===== src/rtl/power_fault_responder.sv =====
// Power fault responder: glitch-filters converter power-good bits, sequences converter
// enables up in order and down in reverse, latches faults and pulses an interrupt.
module power_fault_responder #(
  parameter int unsigned NumConverters = 1,
  parameter int unsigned FilterCount   = 3,
  parameter logic [15:0] StepCycles    = 16'd1000,
  parameter logic [15:0] PgoodTimeout  = 16'd50000
) (
  input  logic        clock,
  input  logic        reset,
  input  logic        fault,
  input  logic        warn,
  input  logic        eoc,
  input  logic [31:0] pgood_bus,
  input  logic        en_req,
  input  logic        ack,
  output logic [31:0] conv_en,
  output logic [31:0] pgood_filt,
  output logic        fault_latched,
  output logic        irq,
  output logic [2:0]  state
);

  typedef enum logic [2:0] {
    StOff     = 3'd0,
    StSeqUp   = 3'd1,
    StOn      = 3'd2,
    StSeqDown = 3'd3,
    StFault   = 3'd4
  } state_e;

  localparam logic [31:0] ValidMask = (NumConverters >= 32) ? 32'hFFFF_FFFF :
                                      ((32'd1 << NumConverters) - 32'd1);
  localparam logic [4:0]  LastIdx   = 5'(NumConverters - 1);
  localparam logic [3:0]  FiltLimit = 4'(FilterCount);
  // Decisions are taken on the edge that completes the Nth cycle of a step, so compare
  // against N-1 of the registered count.
  localparam logic [15:0] StepLast    = StepCycles - 16'd1;
  localparam logic [15:0] TimeoutLast = PgoodTimeout - 16'd1;

  logic [3:0]               cnt_q [NumConverters];
  logic [NumConverters-1:0] filt_q;
  logic [31:0]              filt_full;

  state_e      state_q, state_d;
  logic [4:0]  k_q, k_d;
  logic [15:0] timer_q, timer_d;
  logic        abort_q, abort_d;
  logic [31:0] conv_en_q, conv_en_d;
  logic        latched_q, latched_d;
  logic        armed_q, armed_d;
  logic        warn_q;
  logic        irq_q, irq_d;

  logic unused_pgood;
  assign unused_pgood = ^(pgood_bus & ~ValidMask);

  // Per-bit filter: count consecutive eoc samples that disagree with the filtered value.
  always_ff @(posedge clock or posedge reset) begin
    if (reset) begin
      for (int i = 0; i < NumConverters; i++) cnt_q[i] <= '0;
      filt_q <= '0;
    end else if (eoc) begin
      for (int i = 0; i < NumConverters; i++) begin
        if (pgood_bus[i] != filt_q[i]) begin
          if (cnt_q[i] + 4'd1 == FiltLimit) begin
            filt_q[i] <= ~filt_q[i];
            cnt_q[i]  <= '0;
          end else begin
            cnt_q[i] <= cnt_q[i] + 4'd1;
          end
        end else begin
          cnt_q[i] <= '0;
        end
      end
    end
  end

  // Widen the filtered bits to the 32-bit bus so k can index them directly.
  always_comb begin
    filt_full = '0;
    filt_full[NumConverters-1:0] = filt_q;
  end

  // Sequencer next-state, enables, fault latch, re-arm and interrupt sources.
  always_comb begin
    state_d   = state_q;
    k_d       = k_q;
    timer_d   = (timer_q == 16'hFFFF) ? timer_q : timer_q + 16'd1;
    abort_d   = abort_q;
    conv_en_d = conv_en_q;
    latched_d = latched_q;
    // A low en_req re-arms power-up after a fault has been acknowledged.
    armed_d   = armed_q | ~en_req;
    unique case (state_q)
      StOff: begin
        if (en_req && !fault && armed_q) begin
          state_d      = StSeqUp;
          k_d          = 5'd0;
          timer_d      = '0;
          conv_en_d[0] = 1'b1;
        end
      end
      StSeqUp: begin
        if (fault || !en_req) begin
          state_d        = StSeqDown;
          abort_d        = fault;
          conv_en_d[k_q] = 1'b0;
          timer_d        = '0;
        end else if (filt_full[k_q] && timer_q >= StepLast) begin
          timer_d = '0;
          if (k_q == LastIdx) begin
            state_d = StOn;
          end else begin
            k_d                   = k_q + 5'd1;
            conv_en_d[k_q + 5'd1] = 1'b1;
          end
        end else if (!filt_full[k_q] && timer_q >= TimeoutLast) begin
          state_d        = StSeqDown;
          abort_d        = 1'b1;
          conv_en_d[k_q] = 1'b0;
          timer_d        = '0;
        end
      end
      StOn: begin
        if (fault || !(&filt_q) || !en_req) begin
          state_d            = StSeqDown;
          abort_d            = fault || !(&filt_q);
          k_d                = LastIdx;
          conv_en_d[LastIdx] = 1'b0;
          timer_d            = '0;
        end
      end
      StSeqDown: begin
        if (timer_q >= StepLast) begin
          timer_d = '0;
          if (k_q == 5'd0) begin
            state_d = abort_q ? StFault : StOff;
            if (abort_q) latched_d = 1'b1;
          end else begin
            k_d                   = k_q - 5'd1;
            conv_en_d[k_q - 5'd1] = 1'b0;
          end
        end
      end
      StFault: begin
        conv_en_d = '0;
        if (ack && !fault) begin
          state_d   = StOff;
          latched_d = 1'b0;
          armed_d   = ~en_req;
        end
      end
      default: begin
        state_d   = StOff;
        conv_en_d = '0;
      end
    endcase
    irq_d = ((state_d == StOn) && (state_q != StOn)) ||
            ((state_d == StFault) && (state_q != StFault)) ||
            (warn && !warn_q);
  end

  // Sequencer state registers; reset drops every output immediately.
  always_ff @(posedge clock or posedge reset) begin
    if (reset) begin
      state_q   <= StOff;
      k_q       <= '0;
      timer_q   <= '0;
      abort_q   <= 1'b0;
      conv_en_q <= '0;
      latched_q <= 1'b0;
      armed_q   <= 1'b1;
      warn_q    <= 1'b0;
      irq_q     <= 1'b0;
    end else begin
      state_q   <= state_d;
      k_q       <= k_d;
      timer_q   <= timer_d;
      abort_q   <= abort_d;
      conv_en_q <= conv_en_d;
      latched_q <= latched_d;
      armed_q   <= armed_d;
      warn_q    <= warn;
      irq_q     <= irq_d;
    end
  end

  assign conv_en       = conv_en_q & ValidMask;
  assign pgood_filt    = filt_full;
  assign fault_latched = latched_q;
  assign irq           = irq_q;
  assign state         = state_q;

endmodule


===== config.mk =====
export PLATFORM = ihp-sg13g2
export DESIGN_NAME = power_fault_responder
export DESIGN_NICKNAME = d
export VERILOG_FILES = /design/src/rtl/power_fault_responder.sv
export SDC_FILE = /design/constraint.sdc
export NUM_CORES = 1
export LEC_CHECK = 0
export ABC_AREA = 1
export BUFFER_PORTS_ARGS = -buffer_cell sg13g2_buf_2
export CORE_ASPECT_RATIO = 1.75
export CORE_UTILIZATION = 42
export CTS_CLUSTER_DIAMETER = 30
export DETAILED_ROUTE_END_ITERATION = 6
export GPL_TIMING_DRIVEN = 1
export MAX_ROUTING_LAYER = Metal4
export PLACE_DENSITY = 0.7
export SLEW_MARGIN = 40
export SYNTH_ARGS = -nofsm -noshare
export SYNTH_HDL_FRONTEND = slang
export SYNTH_SLANG_ARGS = --single-unit

===== constraint.sdc =====
create_clock -name clock -period 2.44 [get_ports clock]
set_input_delay 0.488 -clock clock [delete_from_list [all_inputs] [get_ports clock]]
set_output_delay 0.488 -clock clock [all_outputs]
set_load 0.02 [all_outputs]

== Word-level counts from Yosys, hierarchy flattened ==
Index checks and enable logic that the tools add are counted.

* Add/subtract/negate cells: 4
* Magnitude comparators: 8
* Eq/ne operators: 25
* Mux-type cells: 59
* Bitwise logic cells: 9
* Reduce and logical (&&, ||, !) cells: 33

{| class="wikitable"
|+ Operator list
! cell !! number
|-
| two-way mux 32 bit || 6
|-
| two-way mux 16 bit || 7
|-
| one-hot mux 31 bit (3 select lines) || 1
|-
| AND 32 bit || 2
|-
| NOT 32 bit || 2
|-
| one-hot mux 16 bit (4 select lines) || 1
|-
| two-way mux 5 bit || 7
|-
| bitwise OR 32 bit || 1
|-
| two-way mux 3 bit || 10
|-
| inequality test 2 bit, second input constant || 10
|-
| one-hot mux 5 bit (4 select lines) || 1
|-
| less-than comparator 5 x 6 -> 1 bit, second input constant || 3
|-
| adder 16 x 1 -> 16 bit, second input constant || 1
|-
| == test 16 bit, second input constant || 1
|-
| greater-or-equal comparator 16 x 10 -> 1 bit, second input constant || 1
|-
| greater-or-equal comparator 16 bit, second input constant || 1
|-
| two-way mux 1 bit || 16
|-
| demux 1 bit (select 5 bit) || 3
|-
| greater-or-equal comparator 5 x 1 -> 1 bit, second input constant || 3
|-
| one-hot mux 3 bit (5 select lines) || 1
|-
| logical AND 1 bit || 11
|-
| AND reduction 5 bit || 2
|-
| == test 3 x 2 -> 1 bit, second input constant || 3
|-
| inequality test 3 bit, second input constant || 3
|-
| other kinds (26) || 41
|}

* Register bits after elaboration: 66
* Input port bits: 39
* Output and inout bits: 69
* Word-level logic and storage cells: 150

== Depth between registers and ports, before layout ==
Gate-level depths: netlist of the first run.

* Depth in word-level cells: 12
* Depth in mapped cells: 14
* Depth with buffers taken out: 13

== Least setup slack after synthesis of the first run ==
No wires, ideal clock.

* Path kind: input port to flip-flop
* Start: in en_req
* End: reg k_q[0]
* Setup time: 0.128 ns
* Data arrival time: 1.326 ns
* Required time: 2.312 ns
* Path slack: 0.986 ns
* Stages on the path: 10
* Path buffers: 0
* Cell sequence: inv_1 -> nor2_1 -> nand2_1 -> a22oi_1 -> nand2_1 -> inv_1 -> nand2_1 -> nor2_2 -> nand4_1 -> o21ai_1

* Cells in the longest elaborated chain, start to end: 4
* Elaborated cells on any way between the ends: 9
* Those cells by class: eq/ne: 3; reduce/logical: 6

{| class="wikitable"
|+ RTL lines
! element !! line !! RTL
|-
| from (decl) || 15 || <nowiki>input logic en_req,</nowiki>
|-
| zero test 1 bit or logical AND 1 bit (tied branches) || 105, 126, 97 ||
|-
| logical OR 1 bit, or another cell as far along || 126 || <nowiki>if (fault || !(&filt_q) || !en_req) begin</nowiki>
|-
| inequality test 2 bit (no line) || -- ||
|-
| AND reduction 8 bit (no line) * || -- ||
|-
| to (signal assigned) || 178 || <nowiki>k_q <= k_d;</nowiki>
|-
| to (decl) || 46 || <nowiki>logic [4:0] k_q, k_d;</nowiki>
|}

Every way passes the cells marked *; elsewhere a longest branch is shown, timed or not.
A chain may end at the register's enable or synchronous reset.

== Worst setup path after layout of the first run ==
* Start: reg timer_q[8]
* End: reg timer_q[3]

* Cells in the longest elaborated chain, start to end: 6
* Elaborated cells on any way between the ends: 13
* Those cells by class: order compare: 2; eq/ne: 1; mux: 8; reduce/logical: 2

{| class="wikitable"
|+ RTL lines
! element !! line !! RTL
|-
| from (decl) || 47 || <nowiki>logic [15:0] timer_q, timer_d;</nowiki>
|-
| from (signal assigned) || 179 || <nowiki>timer_q <= timer_d;</nowiki>
|-
| greater-or-equal comparator 16 bit or == test 16 bit (tied branches) || 118, 89 ||
|-
| logical AND 1 bit or two-way mux 16 bit (tied branches) || 118, 89 ||
|-
| two-way mux 16 bit || 118 || <nowiki>end else if (!filt_full[k_q] && timer_q >= TimeoutLast) begin</nowiki>
|-
| two-way mux 16 bit || 110 || <nowiki>end else if (filt_full[k_q] && timer_q >= StepLast) begin</nowiki>
|-
| two-way mux 16 bit || 105 || <nowiki>if (fault || !en_req) begin</nowiki>
|-
| one-hot mux 16 bit (4 select lines) * || 95 || <nowiki>unique case (state_q)</nowiki>
|-
| via timer_d[3] || 47 ||
|}

The timed path passes the listed nets; every way through them passes the cells marked *.

==> results.md, run 1 <==
- Via-per-instance ratio: 5.01
- Mapped Cells: between 300 and 400
- LEAKAGE: 0.330 uW
- Switching part of the total: 19.5%
- Max FO, Critical Path: 6
- Vias in the first global route: 1915
- FF-to-FF path depth: 10
- Type of the worst min-delay path: flip-flop to flip-flop
- Residual DRC: 0
- Total CTS buffers: 9
- Crit end category: flip-flop
- Iteration-0 DRC Markers: 124
- CP Cell Sequence: nand2_1, nor3_2, nand2_1, o21ai_1, nand3_1, nand4_1, nand2_2, nor2b_2, buf_1, nor2b_2
- Crit path depth: 10
- Global route overflow: 0
- DR WL/cell: 19.6 um
- Dpl cells: around 360
- Yosys top cell area share: 40.8%
- Fin nets: 405
- Core ar.: about 9600 um^2
- CP arrival: 1690 ps
- Ys Warns: 1
- Hpwl dp: 6070 um
- CTS Hold Buffers Added: 0
- Clk_skew: 4.36 ps
- Netlist cell types: 27
- Slew margin rel.: 85.6%
- Post-Syn Area: 4200 um^2
- # diodes: 0
- Worst EP required: 2540 ps
- CP Class: flip-flop to flip-flop
- Reg2Reg Setup Slack: 860 ps
- Hold Crit Depth: 2
- Unrepaired setup endpoints after global routing: no
- Register area share after synthesis: 40.8%
- I/O Pins: 108
- Aggregate global-route resource usage: 7.91%
- Max clock buf depth: 2
- TritonCTS clock tree: done
- Area leader, netlist: dfrbpq_1
- Die width: around 110 um
- Cts repair resizes: 0
- 1st-pass router iterations: 4
- Clock network power share: 23.2%
- Hold Crit Start: abort_q
- Max-fanout violation count: 0
- Share of cells above drive strength 1: 15.4%
- Max_cap viols: 0
- IO buf count: 14
- Vias: roughly 1800
- Int Power: 958 uW
- Crit-path leading delay family: simple AND/OR/NAND/NOR gates
- Initial antenna violation count: 0
- CTS clk-pin slew, worst paths: 40 ps
- Min Tclk post-route: 1580 ps
- Area contributors post-synth: dfrbpq_1, buf_1, nand2_1
- FF-to-FF End: timer_q[3]
- Most frequent cells in the layout: tielo, nand2_1, inv_1, dfrbpq_1, o21ai_1
- Commonest non-fill, non-tap cell in the layout: tielo
- Sequential share of power: between 60% and 70%
- CP bufs+invs: 1
- First-pass GRT wire length: about 12000 um
- Post-route setup TNS: 0 ps
- Largest net degree at the start of global routing: 9
- WL final: about 7200 um
- Tap Count: 0
- TritonCTS sink count: 35
- Rows: 34
- Critical-path top delay cell: buf_1
- Placer Congestion: 0.681
- Clock latency on the worst-skew pair: ~220 ps
- Final hold violation count: 0
- Pwr Density: 264 nW/um^2
- Clock root cell: buf_4
- Min-Delay Endpoint: abort_q
- Fmax: between 600 and 700 MHz
- Synth Register Bits: 35
- Sw power: around 230 uW
- Slowest stage delay, CP: 230 ps
- Initial Utilization: a little over two fifths
- Count of final setup violators: 0
- Max Transition Viols Final: 0
- H-tree levels: 3
- Max IR drop VDD: 0.00695 V
- Syn Area/Cell: 12.5 um^2
- Status: completed
- Power share of the combinational group: 9.0%
- Post-CTS Setup Inserts: 0
- Final period utilization: 64.9%
- Worst slew pin tran: 361 ps
- Die Ht: 167 um
- Reg2reg start: timer_q[8]
- Final non-filler cell total: 369
- Startpoint Class: flip-flop
- Antenna-violating nets left: 0
- Die area: 18500 um^2
- Area delta synth->final: 7.43%
-- cells in the mapped netlist (all sizes together) --
library cell,number
nor4,2
mux2,1
tielo,1
nor2,30
nand3b,2
nand2,50
buf,65
o21ai,29
and2,4
dfrbpq,35
a21o,1
nand2b,6
nand3,11
nor3,12
xnor2,2
nor2b,16
a22oi,5
a21oi,13
nand4,4
inv,46
-- tightest hold or removal path: cells and delay by family (launching register included) --
kind / cells / cell delay, ps
and+or+nand+nor: 2 / 80
DFF: 1 / 180
-- stage by stage --
stage                     area [um^2]  total power [uW]  hold slack, ps  setup slack [ps]  utilization (%)
final                            4510              1190             296               855             46.9
after global routing             4510              1250             312               686             46.9
after CTS                        4510              1200             302               844             46.9
after detailed placement         4350               920             290               649             45.2
after global placement           4350               918             282               664             45.2
after floorplan                  4640               915             263               986                -
-- kinds of logic (layout without fill, tap and decap cells) --
kind of cell	after synthesis	count (layout)	synth area share [%]
compound gates	48	48	10.7
xor+xnor	2	2	0.691
buf+inv	111	84	18.1
flops	35	35	40.8
mux	1	1	0.432
other cells	1	62	0.173
simple gates	137	137	29.2
-- registers in the layout, indices dropped and copies added, names as in the netlist, 3 cells and up --
register,cells
timer_q,16
k_q,5
cnt_q,4
state,3
-- routing by layer --
layer,wire length (um),global-route usage [%],up-vias
Metal4,193,0,0
Metal3,3010,8.26,35
Metal2,4020,15.4,778
Metal5,0,-,-
Metal1,-,-,1035
-- worst max-delay path by stage --
stage / slack (ps) / end / startpoint
floorplan: 990 / k_q[0] / en_req
global placement: 660 / timer_q[3] / en_req
detailed placement: 650 / k_q[0] / en_req
CTS: 840 / timer_q[3] / timer_q[8]
global route: 690 / timer_q[3] / timer_q[11]
finish: 860 / timer_q[3] / timer_q[8]
-- power groups by stage --
| stage | logic, uW | registers [uW] | clock network [uW] |
|---|---|---|---|
| after global placement | 101 | 817 | 0 |
| final | 107 | 808 | 276 |
| after CTS | 103 | 808 | 287 |
| after detailed placement | 104 | 817 | 0 |
| after global routing | 121 | 811 | 316 |
| after floorplan | 103 | 812 | 0 |
-- area by class of cell --
type	instances	area [um^2]
Clock buffer	9	131
Clock inverter	5	27.2
Fill cell	611	5110
Inverter	46	270
Multi-Input combinational cell	188	1720
Sequential cell	35	1710
Tie cell	62	450
Timing Repair Buffer	24	200
Note: power is estimated with default switching activity, not from simulation.
==> run 2: changes to the inputs <==
- clock period: 2.44 -> 1.6 ns (I/O delays scaled with it)
==> run 2 against run 1 <==
Count of clock-buffer cells in the layout is the same; die area is the same; design area rose by 1.1%; global-route usage up 0.093 points; critical path depth decreased by 2; final cell count up 1.4%; first-iteration DRC count shrank 21%; sequential power up 52%; setup slack got worse by 670 ps; flip-flop and latch count unchanged; maximum frequency is 12% higher.
==> results.md, run 2 (synthesis gave the netlist of run 1 again) <==
- Share of cells above drive strength 1: 16.6% (+1.1 points)
- Final setup margin: 184 ps (-671 ps)
- Residual DRC: 0 (unchanged)
- H-tree levels: 3 (unchanged)
- Rows: 34 (unchanged)
- Max IR drop VDD: 0.00352 V (-49%)
- Tap Count: 0 (unchanged)
- Cts repair resizes: 0 (unchanged)
- Area delta synth->final: 8.64%
- Post-CTS Setup Inserts: 0 (unchanged)
- Via-per-instance ratio: 5.05 (+0.85%)
- Wire length on Metal2: 4170 um (+3.7%)
- Vias: 1889 (+2.2%)
- Aggregate global-route resource usage: 8.01% (+0.093 points)
- Final period utilization: 88.5% (+24 points)
- CTS clk-pin slew, worst paths: 40 ps (about the same)
- Startpoint Class: flip-flop
- Post-layout utilization of the core: 47.4% (+0.53 points)
- Worst EP required: 1710 ps (-830 ps)
- Vias in the first global route: 1873 (-2.2%)
- Post-route setup TNS: 0 ps (unchanged)
- Initial antenna violation count: 0 (unchanged)
- CTS Hold Buffers Added: 0 (unchanged)
- Hpwl dp: 6210 um (+2.3%)
- Count of final setup violators: 0 (unchanged)
- Max_cap viols: 0 (unchanged)
- Max-fanout violation count: 0 (unchanged)
- Seq. cell area: 1710 um^2 (unchanged)
- Largest registers: timer_q x16, k_q x5, cnt_q x4
- Layout Cell Area excl Fill: 4560 um^2 (+1.1%)
- Antenna-violating nets left: 0 (unchanged)
- LEAKAGE: 0.324 uW (-2.1%)
- First-pass GRT wire length: 11600 um (-0.98%)
- Max FO, Critical Path: 8 (+2)
- CP Class: flip-flop to flip-flop
- Pwr Density: 399 nW/um^2 (+51%)
- I/O Pins: 108 (unchanged)
- Iteration-0 DRC Markers: 98 (-21%)
- Largest net degree at the start of global routing: 9 (unchanged)
- Wire length on Metal4: 236 um (+22%)
- Combined area of the multi-input logic cells: 1720 um^2 (unchanged)
- Clock root cell: buf_4
- Clock latency on the worst-skew pair: 220 ps (about the same)
- WL final: 7480 um (+3.6%)
- Max Transition Viols Final: 0 (unchanged)
- Worst slew pin tran: 272 ps (-88.8 ps)
- Die Ht: 167 um (unchanged)
- Fill count: 621 (+1.6%)
- CP arrival: 1520 ps (-170 ps)
- Fmax: 706 MHz (+12%)
- Unrepaired setup endpoints after global routing: no
- Die width: 111 um (unchanged)
- Fin nets: 410 (+1.2%)
- Metal3 wire length: 3070 um (+2.2%)
- Setup slack at placement: 138 ps (-511 ps)
- TritonCTS clock tree: done
- Total CTS buffers: 9 (unchanged)
- Commonest non-fill, non-tap cell in the layout: tielo
- DR WL/cell: 20.0 um (+2.2%)
- Cell Area, Placed: 4410 um^2 (+1.2%)
- Die area: 18500 um^2 (unchanged)
- Type of the worst min-delay path: input port to flip-flop
- Status: completed
- Global route overflow: 0 (unchanged)
- Max clock buf depth: 2 (unchanged)
- Initial Utilization: 43.6% (unchanged)
- 1st-pass router iterations: 4 (unchanged)
- Max reg flops: 16 (unchanged)
- # diodes: 0 (unchanged)
- Total power: 1820 uW (+53%)
- TritonCTS sink count: 35 (unchanged)
- Min Tclk post-route: 1420 ps (-169 ps)
- Clk_skew: 4.14 ps (-0.218 ps)
- Final hold violation count: 0 (unchanged)
- Most frequent cells in the layout: tielo, nand2_1, inv_1, dfrbpq_1, o21ai_1
- Slew margin rel.: 89.2% (+3.5 points)
- Placer Congestion: 0.686 (+0.73%)
- Crit end category: flip-flop
- IO buf count: 14 (unchanged)
- Reg with most FFs: timer_q
- Core ar.: 9620 um^2 (unchanged)
==> run 2: final timing paths <==
check                           cells after the start       start     endpoint  slack (ps)
worst max-delay path                                8  timer_q[0]   timer_q[2]         180
worst min-delay path                                1        warn       warn_q         190
worst max register to register                      8  timer_q[0]   timer_q[2]         180
worst min register to register                      2     abort_q      abort_q         290
max in group asynchronous                           4       reset       k_q[2]         770
min in group asynchronous                           2       reset  timer_q[15]         470
==> run 2: layer usage <==
layer	track usage (%)	vias to the layer above	share of wire (%)
Metal5	-	-	0
Metal3	8.14	61	41
Metal1	-	1041	-
Metal4	0.128	0	3.2
Metal2	15.7	787	56
==> run 2: worst max-delay path: stages (launching register included) <==
cell and delay (ps):
dfrbpq_1 210, nand2_2 60, nor2b_2 90, nand3_1 180, nor4_1 230, nand3_1 220
buf_4 150, o21ai_1 50, nor2b_2 120
==> run 2: layout make-up <==
type / instances / share of cell area [%]
Clock buffer: 9 / 2.86
Timing Repair Buffer: 29 / 5.49
Multi-Input combinational cell: 188 / 37.7
Tie cell: 62 / 9.86
Inverter: 46 / 5.92
Clock inverter: 5 / 0.596
Sequential cell: 35 / 37.6
==> run 2: metrics by stage <==
step                      hold WS [ps]  std cells
after global placement             285        360
after floorplan                    263        396
final                              191        374
after global routing               162        374
after CTS                          179        374
after detailed placement           286        360
==> run 2: report_power, final <==
part	switching, uW	internal [uW]	total [uW]
combinational	123	40.2	163
sequential	26.8	1210	1230
clock	210	215	425
